### src/rtl/m68k_bus_initiator.sv
`default_nettype none
//------------------------------------------------------------------------------
// Module      : m68k_bus_initiator
// Description : 68020-style asynchronous bus initiator; dynamic bus sizing
//               splits a request into 32/16/8-bit port sub-cycles.
// Revision    : 1.0 - initial release
//------------------------------------------------------------------------------
module m68k_bus_initiator #(
    parameter int TIMEOUT_CYCLES = 255
) (
    input  logic        sysClk,
    input  logic        sysReset,
    input  logic        reqValid,
    output logic        reqReady,
    input  logic        reqRnW,
    input  logic [1:0]  reqSize,
    input  logic [31:0] reqAddr,
    input  logic [2:0]  reqFC,
    input  logic [31:0] reqWData,
    output logic        rspValid,
    output logic [31:0] rspRData,
    output logic        rspBerr,
    output logic        rspTimeout,
    output logic        rspAlign,
    output logic [31:0] busAddr,
    output logic [1:0]  busSiz,
    output logic [2:0]  busFC,
    output logic        busRnW,
    output logic        nBusAS,
    output logic        nBusDS,
    output logic [31:0] busDataOut,
    output logic        busDataOe,
    input  logic [31:0] busDataIn,
    input  logic [1:0]  nBusDsack,
    input  logic        nBusBerr
);
    localparam logic [2:0] c_IDLE = 3'd0;
    localparam logic [2:0] c_ADDR = 3'd1;
    localparam logic [2:0] c_STRB = 3'd2;
    localparam logic [2:0] c_WDS  = 3'd3;
    localparam logic [2:0] c_WAIT = 3'd4;
    localparam logic [2:0] c_ENDC = 3'd5;
    localparam logic [2:0] c_DONE = 3'd6;
    localparam logic [7:0] c_TIMEOUT = 8'(TIMEOUT_CYCLES);

    logic [2:0]  r_state, w_nextState;
    logic [1:0]  r_dsackMeta, r_dsackSync;
    logic        r_berrMeta, r_berrSync;
    logic [31:0] r_addr, r_wdata, r_rdata;
    logic [2:0]  r_rem;
    logic [2:0]  r_fc;
    logic        r_rnw, r_berr, r_timeout, r_align;
    logic [7:0]  r_count;

    logic        w_misaligned;
    logic [2:0]  w_reqBytes;
    logic [31:0] w_reqWdata;
    logic [1:0]  w_offset;
    logic [2:0]  w_portBytes, w_avail, w_consumed;
    logic [31:0] w_laneData, w_rdataNext, w_wdataNext;
    logic        w_ack, w_timeUp;

    // Acknowledge inputs are asynchronous; idle (negated) level after reset.
    always_ff @(posedge sysClk) begin
        if (sysReset) begin
            r_dsackMeta <= 2'b11;
            r_dsackSync <= 2'b11;
            r_berrMeta  <= 1'b1;
            r_berrSync  <= 1'b1;
        end else begin
            r_dsackMeta <= nBusDsack;
            r_dsackSync <= r_dsackMeta;
            r_berrMeta  <= nBusBerr;
            r_berrSync  <= r_berrMeta;
        end
    end

    always_comb begin
        w_misaligned = (reqSize == 2'b10) ? reqAddr[0]
                     : ((reqSize != 2'b01) && (reqAddr[1:0] != 2'b00));
        case (reqSize)
            2'b01:   begin w_reqBytes = 3'd1; w_reqWdata = {reqWData[7:0], 24'd0};  end
            2'b10:   begin w_reqBytes = 3'd2; w_reqWdata = {reqWData[15:0], 16'd0}; end
            default: begin w_reqBytes = 3'd4; w_reqWdata = reqWData;                end
        endcase
        case (r_dsackSync)
            2'b00:   begin w_portBytes = 3'd4; w_offset = r_addr[1:0];         end
            2'b01:   begin w_portBytes = 3'd2; w_offset = {1'b0, r_addr[0]};   end
            default: begin w_portBytes = 3'd1; w_offset = 2'b00;               end
        endcase
        w_avail    = w_portBytes - {1'b0, w_offset};
        w_consumed = (r_rem < w_avail) ? r_rem : w_avail;
        // Rotate the addressed lane up to D31 so the consumed bytes sit on top.
        w_laneData = busDataIn << {w_offset, 3'b000};
        case (w_consumed)
            3'd1: begin
                w_rdataNext = {r_rdata[23:0], w_laneData[31:24]};
                w_wdataNext = {r_wdata[23:0], 8'd0};
            end
            3'd2: begin
                w_rdataNext = {r_rdata[15:0], w_laneData[31:16]};
                w_wdataNext = {r_wdata[15:0], 16'd0};
            end
            3'd3: begin
                w_rdataNext = {r_rdata[7:0], w_laneData[31:8]};
                w_wdataNext = {r_wdata[7:0], 24'd0};
            end
            default: begin
                w_rdataNext = w_laneData;
                w_wdataNext = 32'd0;
            end
        endcase
        w_ack    = (r_dsackSync != 2'b11);
        w_timeUp = (r_count >= c_TIMEOUT);
    end

    always_ff @(posedge sysClk) begin
        if (sysReset) r_state <= c_IDLE;
        else          r_state <= w_nextState;
    end

    always_comb begin
        w_nextState = r_state;
        reqReady    = 1'b0;
        rspValid    = 1'b0;
        nBusAS      = 1'b1;
        nBusDS      = 1'b1;
        busDataOe   = 1'b0;
        case (r_state)
            c_IDLE: begin
                reqReady = 1'b1;
                if (reqValid) w_nextState = w_misaligned ? c_DONE : c_ADDR;
            end
            c_ADDR: begin
                busDataOe = ~r_rnw;
                if (!w_ack && r_berrSync) w_nextState = c_STRB;
            end
            c_STRB: begin
                nBusAS      = 1'b0;
                nBusDS      = ~r_rnw;
                busDataOe   = ~r_rnw;
                w_nextState = r_rnw ? c_WAIT : c_WDS;
            end
            c_WDS: begin
                nBusAS      = 1'b0;
                nBusDS      = 1'b0;
                busDataOe   = 1'b1;
                w_nextState = c_WAIT;
            end
            c_WAIT: begin
                nBusAS    = 1'b0;
                nBusDS    = 1'b0;
                busDataOe = ~r_rnw;
                if (!r_berrSync || w_ack || w_timeUp) w_nextState = c_ENDC;
            end
            c_ENDC: begin
                busDataOe   = ~r_rnw;
                w_nextState = (r_berr || r_timeout || (r_rem == 3'd0)) ? c_DONE : c_ADDR;
            end
            c_DONE: begin
                rspValid    = 1'b1;
                w_nextState = c_IDLE;
            end
            default: w_nextState = c_IDLE;
        endcase
    end

    always_ff @(posedge sysClk) begin
        if (sysReset) begin
            r_addr    <= 32'd0;
            r_wdata   <= 32'd0;
            r_rdata   <= 32'd0;
            r_rem     <= 3'd0;
            r_fc      <= 3'd0;
            r_rnw     <= 1'b1;
            r_berr    <= 1'b0;
            r_timeout <= 1'b0;
            r_align   <= 1'b0;
            r_count   <= 8'd0;
        end else begin
            case (r_state)
                c_IDLE: if (reqValid) begin
                    r_addr    <= reqAddr;
                    r_wdata   <= w_reqWdata;
                    r_rdata   <= 32'd0;
                    r_rem     <= w_reqBytes;
                    r_fc      <= reqFC;
                    r_rnw     <= reqRnW;
                    r_berr    <= 1'b0;
                    r_timeout <= 1'b0;
                    r_align   <= w_misaligned;
                end
                c_ADDR:        r_count <= 8'd0;
                c_STRB, c_WDS: r_count <= r_count + 8'd1;
                c_WAIT: begin
                    r_count <= r_count + 8'd1;
                    if (!r_berrSync) begin
                        r_berr <= 1'b1;
                    end else if (w_ack) begin
                        r_addr  <= r_addr + {29'd0, w_consumed};
                        r_rem   <= r_rem - w_consumed;
                        r_wdata <= w_wdataNext;
                        if (r_rnw) r_rdata <= w_rdataNext;
                    end else if (w_timeUp) begin
                        r_timeout <= 1'b1;
                    end
                end
                default: ;
            endcase
        end
    end

    always_comb begin
        rspRData   = r_rdata;
        rspBerr    = rspValid & r_berr;
        rspTimeout = rspValid & r_timeout;
        rspAlign   = rspValid & r_align;
        busAddr    = r_addr;
        busSiz     = r_rem[1:0];
        busFC      = r_fc;
        busRnW     = r_rnw;
        // Short remainders are replicated so every port width sees them on its lanes.
        case (r_rem)
            3'd1:    busDataOut = {4{r_wdata[31:24]}};
            3'd2:    busDataOut = {2{r_wdata[31:16]}};
            default: busDataOut = r_wdata;
        endcase
    end
endmodule
`default_nettype wire

### config.mk
export PLATFORM = asap7
export DESIGN_NAME = m68k_bus_initiator
export DESIGN_NICKNAME = d
export VERILOG_FILES = /design/src/rtl/m68k_bus_initiator.sv
export SDC_FILE = /design/constraint.sdc
export NUM_CORES = 1
export LEC_CHECK = 0
export BUFFER_PORTS_ARGS = -buffer_cell BUFx2_ASAP7_75t_R
export CELL_PAD_IN_SITES_DETAIL_PLACEMENT = 2
export CELL_PAD_IN_SITES_GLOBAL_PLACEMENT = 2
export CORE_UTILIZATION = 32
export CORNER = TC
export CTS_BUF_LIST = BUFx4_ASAP7_75t_R BUFx8_ASAP7_75t_R
export DETAILED_ROUTE_END_ITERATION = 16
export PLACE_DENSITY_LB_ADDON = 0.1
export RECOVER_POWER = 50
export SKIP_CTS_REPAIR_TIMING = 1
export SLEW_MARGIN = 15
export SYNTH_ARGS = -nofsm -noshare
export SYNTH_HDL_FRONTEND = slang
export SYNTH_SLANG_ARGS = --single-unit
### constraint.sdc
# times in ps, capacitances in fF
create_clock -name sysClk -period 371 [get_ports sysClk]
set_clock_uncertainty 5 [all_clocks]
set_input_delay 37.1 -clock sysClk [delete_from_list [all_inputs] [get_ports sysClk]]
set_output_delay 37.1 -clock sysClk [all_outputs]
set_load 0.5 [all_outputs]
==> impl_metrics.json, run 1 <==
{
  "netlist_instances": 1244,
  "clock_sinks": 123,
  "start_util_pct": 32.39,
  "synth.distinct_cells": 41,
  "crit_path_max_fanout": 6,
  "die_area_um2": 528.9,
  "clock_latency_ps": 82,
  "hpwl_um": 3856,
  "routed_wl_um": 5193,
  "path_cells": "BUFx3, AND4x1, OR4x1, AND4x2, OR4x1, BUFx6f, OR4x1, AO21x1, AOI21x1",
  "synth-simple-area-share_pct": 26.33,
  "netlist.area_leader.share_pct": 25.42,
  "grt_usage_pct": 11.32,
  "status": "finished with violations",
  "fin_util_pct": 40.76,
  "rows": 77,
  "synth-compound-area-share_pct": 37.79,
  "antenna_cells": 0,
  "power_frac_seq_pct": 24.5,
  "slew_viol_final": 0,
  "dr_wl_m4_um": 295,
  "synth_comb_area_leader": "compound AO/OA/AOI/OAI gates",
  "r2r_slack_ps": -9,
  "die_y_um": 23.00,
  "r2r-start": "r_dsackSync[0]$_SDFF_PP1_",
  "coreArea_um2": 435.6,
  "die_w_um": 23.00,
  "vdd_ir_drop_max_v": 0.005812,
  "num_io_pins": 218,
  "fillCellCount": 2952,
  "clkPwrFrac_pct": 11.2,
  "relSlewSlack_pct": 47.22,
  "cellLeakagePower_uw": 0.1706,
  "syn_avg_cell_area_um2": 0.1134,
  "hold_slack_ps": 5.982,
  "drt_iter0_drc": 288,
  "violations": "setup timing",
  "min_to": "busAddr[1]$_SDFFE_PP0P_",
  "worst_slack_ps": -8.902,
  "root_buffer": "BUFx4",
  "endpoint_kind": "flip-flop",
  "grt_max_degree": 41,
  "hp-start": "reqAddr[1]",
  "setup-violations-final": 15,
  "place_congestion": 0.5660,
  "synth_warnings": 1,
  "hp-class": "input pin to flip-flop",
  "grt_first_pass_wirelength_um": 7463,
  "crit_path_max_incr_delay_ps": 77,
  "drive_above_1_share_pct": 48.07,
  "cts_buffer_depth": 2,
  "drt_drc_violations_left": 0,
  "vias": 13520,
  "synthAdderAreaFrac_pct": 0,
  "netSwitchingPower_uw": 1387,
  "multiInputGateArea_um2": 92.47,
  "ant_nets": 0,
  "synth_nets": 1352,
  "synth_seq_area_share_pct": 25.42,
  "synth_flop_cell": "DFFHQNx1",
  "via_per_inst": 7.794,
  "hold_viol": 0,
  "dr.pass1.iters": 5,
  "synth_largest_area_cell": "DFFHQNx1",
  "rr_endpoint": "busAddr[30]$_SDFFE_PP0P_",
  "max_slew.worst_pin.slew_ps": 168.9,
  "fmaxAchievable_mhz": 2632,
  "wl_m3_um": 2679,
  "cp_common_cell": "OR4x1",
  "cp.arrival_ps": 438,
  "critical_path_class": "flip-flop to flip-flop",
  "highest_layer": "M5",
  "swShare_pct": 42.24,
  "area_delta_synth_final_pct": 25.83,
  "pwr-share-comb_pct": 64.3,
  "maxCapViolCount": 0,
  "async_flop_share_pct": 0,
  "hold_depth": 3,
  "cts_buffers": 17,
  "path_buf_inv": 2,
  "power.density_nw_per_um2": 18490,
  "port_buffers": 217,
  "synth_area_leaders": "DFFHQNx1, AO21x1, OA21x2",
  "grt_pass1_vias": 12930,
  "synth_seq_cells": 123,
  "timing.final.crit_share_pct": 102.4,
  "grt_overflow": 0,
  "htree_levels": 4,
  "p_int_uw": 1896,
  "fin_crit_ps": 379.9,
  "cp_data_required_time_ps": 429,
  "m2Wirelength_um": 2067,
  "wl_per_cell_um": 2.993,
  "synth-xor-area-share_pct": 0.4650,
  "rsz0062_at_grt": "true",
  "rr_worst_depth": 9,
  "post-place-ws_ps": -11.76,
  "clk_pin_slew_ps": 18,
  "cts_tree": "built",
  "start_kind": "flip-flop",
  "fin_nets": 1677,
  "path_delay_family": "simple AND/OR/NAND/NOR gates",
  "register_area_um2": 35.91,
  "cp_slowest_cell": "DFFHQNx2",
  "netlist_area_um2": 141.1
}
==> metrics by stage <==
stage                     cell area [um^2]  instances  TNS, ps  power (uW)
after detailed placement             164.8       1626   -116.4        2807
after floorplan                      141.1       1244        0        2250
after CTS                            169.1       1657   -748.8        3172
after global placement               164.8       1626   -21.22        2790
after global routing                 177.5       1735   -435.3        3417
final                                177.5       1735   -62.61        3283
==> how the worst max path moves through the flow <==
stage / from / end / depth (start not counted)
after floorplan: r_dsackSync[0]$_SDFF_PP1_ / busAddr[5]$_SDFFE_PP0P_ / 11
after global placement: r_rem[2]$_SDFFE_PP0P_ / busAddr[21]$_SDFFE_PP0P_ / 9
after detailed placement: r_rem[2]$_SDFFE_PP0P_ / busAddr[30]$_SDFFE_PP0P_ / 9
after CTS: r_rem[2]$_SDFFE_PP0P_ / busDataOut[11] / 8
after global routing: r_rem[1]$_SDFFE_PP0P_ / busAddr[30]$_SDFFE_PP0P_ / 10
final: r_dsackSync[0]$_SDFF_PP1_ / busAddr[30]$_SDFFE_PP0P_ / 9
==> area by class of cell <==
class | instances | area share, %
Sequential cell | 123 | 20.23
Inverter | 124 | 3.129
Timing Repair Buffer | 416 | 19.59
Tap cell | 154 | 2.529
Clock inverter | 7 | 0.2792
Multi-Input combinational cell | 887 | 52.08
Clock buffer | 24 | 2.160
==> layout by cell type, fill, tap and decap left out, types with 17 or more instances in the layout <==
| cell | synthesis | routed |
|---|---|---|
| BUFx8 | 0 | 19 |
| AND3x1 | 56 | 55 |
| BUFx2 | 92 | 266 |
| AO21x1 | 128 | 123 |
| OA211x2 | 84 | 84 |
| AND2x2 | 59 | 55 |
| NAND2x1 | 118 | 110 |
| AO221x1 | 30 | 30 |
| NOR2x1 | 30 | 28 |
| BUFx6f | 6 | 26 |
| BUFx3 | 11 | 117 |
| INVx1 | 123 | 119 |
| OR4x1 | 33 | 33 |
| OAI21x1 | 41 | 41 |
| AOI211x1 | 17 | 17 |
| OR3x1 | 70 | 65 |
| AOI21x1 | 31 | 31 |
| DFFHQNx1 | 123 | 120 |
| OA21x2 | 104 | 104 |
==> flip-flops by register name (all words and copies together) (netlist names) <==
register and cells:
busAddr 32, r_wdata 32, rspRData 32, r_count 8, busFC 3, r_rem 3
r_state 3, r_dsackMeta 2, r_dsackSync 2, busRnW 1, r_align 1, r_berr 1
r_berrMeta 1, r_berrSync 1, r_timeout 1
==> layer usage <==
metal / track usage [%] / up-vias
M7: 0 / -
M6: 0 / 0
M5: 2.360 / 0
M4: 2.880 / 152
M3: 24.67 / 594
M2: 24.64 / 7675
M1: - / 5102
==> power groups by stage <==
stage	clock network [uW]	logic, uW	registers (uW)
floorplan	0	1460	793
global placement	0	1970	819
detailed placement	0	1990	818
CTS	371	2000	805
global route	385	2220	817
finish	368	2110	806
==> worst reg2reg max path, stage delays in order (launching register included) <==
cell,delay [ps]
DFFHQNx2,77
BUFx3,32
AND4x1,22
OR4x1,38
AND4x2,29
OR4x1,59
BUFx6f,28
OR4x1,34
AO21x1,25
AOI21x1,12
==> logic make-up (layout without fill, tap and decap cells) <==
kind of cell / after synthesis / after routing
DFF: 123 / 123
buffers and inverters: 234 / 571
xor gates and xnor gates: 4 / 4
AOI/OAI and AO/OA: 474 / 474
and+or+nand+nor: 409 / 409
==> Yosys cell counts, types with 10 or more instances <==
| master | instances |
|---|---|
| DFFHQNx1 | 123 |
| NOR2x1 | 30 |
| AND4x1 | 10 |
| OR2x2 | 17 |
| AOI21x1 | 31 |
| AO21x1 | 128 |
| BUFx3 | 11 |
| INVx1 | 123 |
| AND3x1 | 56 |
| OA21x2 | 104 |
| BUFx2 | 92 |
| AND2x2 | 59 |
| OAI21x1 | 41 |
| OR3x1 | 70 |
| AO221x1 | 30 |
| OA211x2 | 84 |
| AOI211x1 | 17 |
| NAND2x1 | 118 |
| OR4x1 | 33 |
(Power assumes the default switching activity.)
==> run 2, diff against run 1 <==
--- a/config.mk
+++ b/config.mk
@@ -12,7 +12,7 @@
 export CORNER = TC
 export CTS_BUF_LIST = BUFx4_ASAP7_75t_R BUFx8_ASAP7_75t_R
 export DETAILED_ROUTE_END_ITERATION = 16
-export PLACE_DENSITY_LB_ADDON = 0.1
+export PLACE_DENSITY_LB_ADDON = 0.2
 export RECOVER_POWER = 50
 export SKIP_CTS_REPAIR_TIMING = 1
 export SLEW_MARGIN = 15
==> run 2 against run 1 <==
  * The run still ends with setup timing unresolved
  * Cell area is 0.48% higher
  * Die area unchanged
  * Via count shrank 0.32%
  * Power is 1.2% higher
  * Global-route usage decreased by 0.47 points
  * Clock power rose by 2%
  * Register-to-register slack worse by 12 ps
  * Non-clock buffer count grew 4
  * Sequential power hardly changed
  * Final cell count up 0.35%
  * Flip-flop and latch count stayed put
  * Sequential share of layout area shrank 0.089 points
  * Highest routed layer unchanged
==> impl_metrics.json, run 2 (same netlist as run 1, synthesis figures left out) <==
{
  "fillCellCount": 2901,
  "clock_sinks": 123,
  "via_per_inst": 7.743,
  "final_cell_mix": "BUFx2, AO21x1, DFFHQNx1, BUFx3, INVx1",
  "grt_overflow": 0,
  "num_io_pins": 218,
  "die_area_um2": 528.9,
  "die_w_um": 23.00,
  "timing.final.crit_share_pct": 105.6,
  "crit_path_max_fanout": 5,
  "drt_iter0_drc": 279,
  "fin_crit_ps": 391.7,
  "cts_tree": "built",
  "pwr-share-comb_pct": 64.3,
  "endpoint_kind": "flip-flop",
  "power_frac_seq_pct": 24.3,
  "area_delta_synth_final_pct": 26.44,
  "hpwl_um": 3675,
  "grt_first_pass_wirelength_um": 7229,
  "m2Wirelength_um": 2048,
  "design_area_um2": 178.4,
  "p_int_uw": 1938,
  "grt_max_degree": 47,
  "die_y_um": 23.00,
  "clk_pin_slew_ps": 16,
  "maxCapViolCount": 0,
  "root_buffer": "BUFx4",
  "final_common_cell": "BUFx2",
  "slew_viol_final": 0,
  "swShare_pct": 41.67,
  "cp_data_required_time_ps": 431,
  "netSwitchingPower_uw": 1385,
  "dr_wl_m4_um": 337,
  "vias": 13480,
  "cts_buffer_depth": 2,
  "start_util_pct": 32.39,
  "htree_levels": 4,
  "hold_viol": 0,
  "drive_above_1_share_pct": 48.14,
  "start_kind": "flip-flop",
  "port_buffers": 217,
  "rows": 77,
  "relSlewSlack_pct": 46.26,
  "drt_drc_violations_left": 0,
  "critical_path_class": "flip-flop to flip-flop",
  "ant_nets": 0,
  "grt_usage_pct": 10.85,
  "instances_no_fill": 1741,
  "fin_nets": 1682,
  "wl_m3_um": 2487,
  "placed_area_um2": 164.1,
  "clkPwrFrac_pct": 11.4,
  "fin_tns_setup_ps": -666.8,
  "vdd_ir_drop_max_v": 0.005178,
  "fmaxAchievable_mhz": 2553,
  "max_slew.worst_pin.slew_ps": 172.0,
  "power.density_nw_per_um2": 18630,
  "cts_buffers": 17,
  "setup-violations-final": 79,
  "violations": "setup timing",
  "routed_wl_um": 5019,
  "place_congestion": 0.5577,
  "antenna_cells": 0,
  "clock_latency_ps": 82,
  "wl_per_cell_um": 2.883,
  "dr.pass1.iters": 4,
  "post-place-cells": 1617,
  "cellLeakagePower_uw": 0.1721,
  "hp-class": "input pin to flip-flop",
  "status": "finished with violations",
  "grt_pass1_vias": 12670,
  "rsz0062_at_grt": "true",
  "worst_slack_ps": -20.71,
  "coreArea_um2": 435.6,
  "cp.arrival_ps": 451
}
-- run 2: power groups by stage --
stage,Clock (uW),Sequential (uW),Combinational [uW]
2_1_floorplan,0,793,1460
3_3_place_gp,0,818,1950
3_5_place_dp,0,818,1960
4_1_cts,382,805,1970
5_1_grt,397,818,2250
6_report,377,808,2140
-- run 2: per-layer routing --
metal  track usage, %  vias up  share of wire [%]
M7                  0        -                  0
M6                  0        0                  0
M5              2.996        0                2.9
M4              2.713      152                6.7
M3              21.87      624                 50
M2              25.13     7588                 41
M1                  -     5116                  -
-- run 2: critical path, cell delays in order (launching register included) --
cell      delay (ps)
DFFHQNx1          60
BUFx3             26
BUFx3             17
AO31x2            22
AO21x1            25
OR4x1             37
AND4x2            26
OR4x1             56
BUFx6f            28
OR4x1             32
AO21x1            24
AOI21x1           11
-- run 2: cell type report --
| class | count | area (um^2) | share of cell area, % |
|---|---|---|---|
| multi-input cells | 888 | 92.39 | 51.79 |
| flip-flops and latches | 123 | 35.93 | 20.14 |
| repair buffers | 420 | 35.47 | 19.88 |
| inverters | 124 | 5.570 | 3.122 |
| well taps | 154 | 4.491 | 2.517 |
| clock buffers | 26 | 4.112 | 2.305 |
| clock inverters | 6 | 0.4374 | 0.2452 |
-- run 2: worst paths after layout --
kind | slack (ps) | end | cells past startpoint | startpoint
max | -21 | busAddr[30]$_SDFFE_PP0P_ | 11 | r_rem[1]$_SDFFE_PP0P_
min | 7 | busAddr[2]$_SDFFE_PP0P_ | 5 | reqAddr[2]
max reg2reg | -21 | busAddr[30]$_SDFFE_PP0P_ | 11 | r_rem[1]$_SDFFE_PP0P_
min reg2reg | 37 | r_dsackSync[0]$_SDFF_PP1_ | 1 | r_dsackMeta[0]$_SDFF_PP1_
-- run 2: per-stage QoR --
step / power, uW / hold slack [ps] / utilization, % / setup WS [ps]
after global placement: 2766 / 41.36 / 37.67 / -0.5245
after detailed placement: 2782 / 41.58 / 37.67 / -5.845
final: 3323 / 6.630 / 40.96 / -20.71
after CTS: 3157 / -33.58 / 38.71 / -67.94
after global routing: 3461 / 1.179 / 40.96 / -28.74
after floorplan: 2250 / 40.68 / - / 5.127
==> run 3, diff against run 2 <==
--- a/config.mk
+++ b/config.mk
@@ -19,3 +19,4 @@
 export SYNTH_ARGS = -nofsm -noshare
 export SYNTH_HDL_FRONTEND = slang
 export SYNTH_SLANG_ARGS = --single-unit
+export TNS_END_PERCENT = 20
==> run 3 against run 2 <==
  * The flow still finishes with violations (setup timing)
  * Combinational power is 3% lower
  * First-iteration DRC count is 4.3% higher
  * Die area stayed put
  * Critical path depth stayed put
  * Register-to-register slack better by 2 ps
  * Clock power hardly changed
  * Worst hold slack better by 0.14 ps
  * Critical path type unchanged
==> impl_metrics.json, run 3 (same netlist as run 1, synthesis figures left out) <==
{
  "timing.final.crit_share_pct": 105.1,
  "pwr-share-comb_pct": 63.7,
  "wl_m3_um": 2422,
  "fillCellCount": 2899,
  "start_util_pct": 32.39,
  "clkPwrFrac_pct": 11.6,
  "m2Wirelength_um": 2020,
  "r2r_slack_ps": -19,
  "grt_usage_pct": 10.85,
  "power_frac_seq_pct": 24.8,
  "wl_per_cell_um": 2.853,
  "port_buffers": 217,
  "clock_sinks": 123,
  "cts_buffer_depth": 2,
  "grt_pass1_vias": 12670,
  "cp_data_required_time_ps": 431,
  "rsz0062_at_grt": "true",
  "cp.arrival_ps": 450,
  "place_congestion": 0.5577,
  "clk_pin_slew_ps": 17,
  "status": "finished with violations",
  "final_cell_mix": "BUFx2, AO21x1, DFFHQNx1, INVx1",
  "netSwitchingPower_uw": 1361,
  "p_int_uw": 1899,
  "critical_path_class": "flip-flop to flip-flop",
  "htree_levels": 4,
  "die_w_um": 23.00,
  "grt_max_degree": 47,
  "drt_drc_violations_left": 0,
  "fmaxAchievable_mhz": 2564,
  "endpoint_kind": "flip-flop",
  "rr_endpoint": "busAddr[30]$_SDFFE_PP0P_",
  "violations": "setup timing",
  "via_per_inst": 7.759,
  "crit_path_max_fanout": 5,
  "dr_wl_m4_um": 330,
  "max_slew.worst_pin.slew_ps": 170.6,
  "grt_first_pass_wirelength_um": 7229,
  "dr.pass1.iters": 4,
  "rows": 77,
  "drt_iter0_drc": 291,
  "post-place-cells": 1617,
  "vdd_ir_drop_max_v": 0.005163,
  "hp-class": "input pin to flip-flop",
  "cellLeakagePower_uw": 0.1687,
  "die_area_um2": 528.9,
  "fin_crit_ps": 390.0,
  "hold_viol": 0,
  "routed_wl_um": 4924,
  "final_common_cell": "BUFx2",
  "num_io_pins": 218,
  "cts_buffers": 17,
  "root_buffer": "BUFx4",
  "swShare_pct": 41.75,
  "instances_no_fill": 1726,
  "grt_overflow": 0,
  "ant_nets": 0,
  "coreArea_um2": 435.6,
  "area_delta_synth_final_pct": 25.09,
  "setup-violations-final": 69,
  "power.density_nw_per_um2": 18470,
  "hpwl_um": 3675,
  "antenna_cells": 0,
  "r2r-start": "r_rem[1]$_SDFFE_PP0P_",
  "crit_start": "r_rem[1]$_SDFFE_PP0P_",
  "drive_above_1_share_pct": 47.26,
  "slew_viol_final": 0,
  "fin_nets": 1667,
  "rr_worst_depth": 11,
  "fin_tns_setup_ps": -485.1,
  "worst_slack_ps": -18.99,
  "cts_tree": "built",
  "maxCapViolCount": 0,
  "die_y_um": 23.00,
  "relSlewSlack_pct": 46.69,
  "vias": 13390,
  "clock_latency_ps": 82,
  "start_kind": "flip-flop",
  "endpoint": "busAddr[30]$_SDFFE_PP0P_"
}
[run 3: worst max-delay path: stages, from the launching register on]
cell	delay (ps)
DFFHQNx1	60
BUFx3	26
BUFx3	17
AO31x2	21
AO21x1	25
OR4x1	37
AND4x2	25
OR4x1	57
BUFx6f	29
OR4x1	32
AO21x1	24
AOI21x1	11
[run 3: worst min-delay path by stage]
stage          cells after the start                   endpoint  slack [ps]                   from
5_1_grt                            4   busAddr[26]$_SDFFE_PP0P_           1            reqAddr[26]
6_report                           4   busAddr[26]$_SDFFE_PP0P_           7            reqAddr[26]
3_5_place_dp                       1      r_berrSync$_SDFF_PP1_          42  r_berrMeta$_SDFF_PP1_
4_1_cts                            2  r_dsackMeta[0]$_SDFF_PP1_         -34           nBusDsack[0]
3_3_place_gp                       1      r_berrSync$_SDFF_PP1_          41  r_berrMeta$_SDFF_PP1_
2_1_floorplan                      1      r_berrSync$_SDFF_PP1_          41  r_berrMeta$_SDFF_PP1_
[run 3: area by class of cell]
class / count / area (um^2) / area share [%]
clock buffers: 26 / 4.112 / 2.330
flip-flops and latches: 123 / 35.91 / 20.35
repair buffers: 406 / 33.91 / 19.22
multi-input cells: 887 / 92.07 / 52.17
inverters: 124 / 5.555 / 3.147
clock inverters: 6 / 0.4374 / 0.2478
well taps: 154 / 4.491 / 2.544
[run 3: power by group through the flow]
stage	combinational (uW)	sequential [uW]	clock (uW)
floorplan	1460	793	0
global placement	1950	818	0
detailed placement	1960	818	0
CTS	1970	805	382
global route	2180	817	397
finish	2080	807	377
[run 3: metal layers]
metal  share of wire (%)  GRT usage (%)  up-vias
M6                     0              0        0
M5                   3.0          2.996        4
M4                   6.7          2.713      153
M2                    41          25.13     7505
M7                     0              0        -
M3                    49          21.87      645
M1                     -              -     5085
[run 3: through the flow]
step / instance area, um^2 / worst slack, ps / total power [uW] / util, % / hold slack, ps
after detailed placement: 164.1 / -5.845 / 2782 / 37.67 / 41.58
after floorplan: 141.1 / 5.127 / 2250 / - / 40.68
after global placement: 164.1 / -0.5245 / 2766 / 37.67 / 41.36
after global routing: 176.5 / -27.68 / 3398 / 40.52 / 1.179
final: 176.5 / -18.99 / 3259 / 40.52 / 6.771
after CTS: 168.6 / -67.94 / 3157 / 38.71 / -33.58
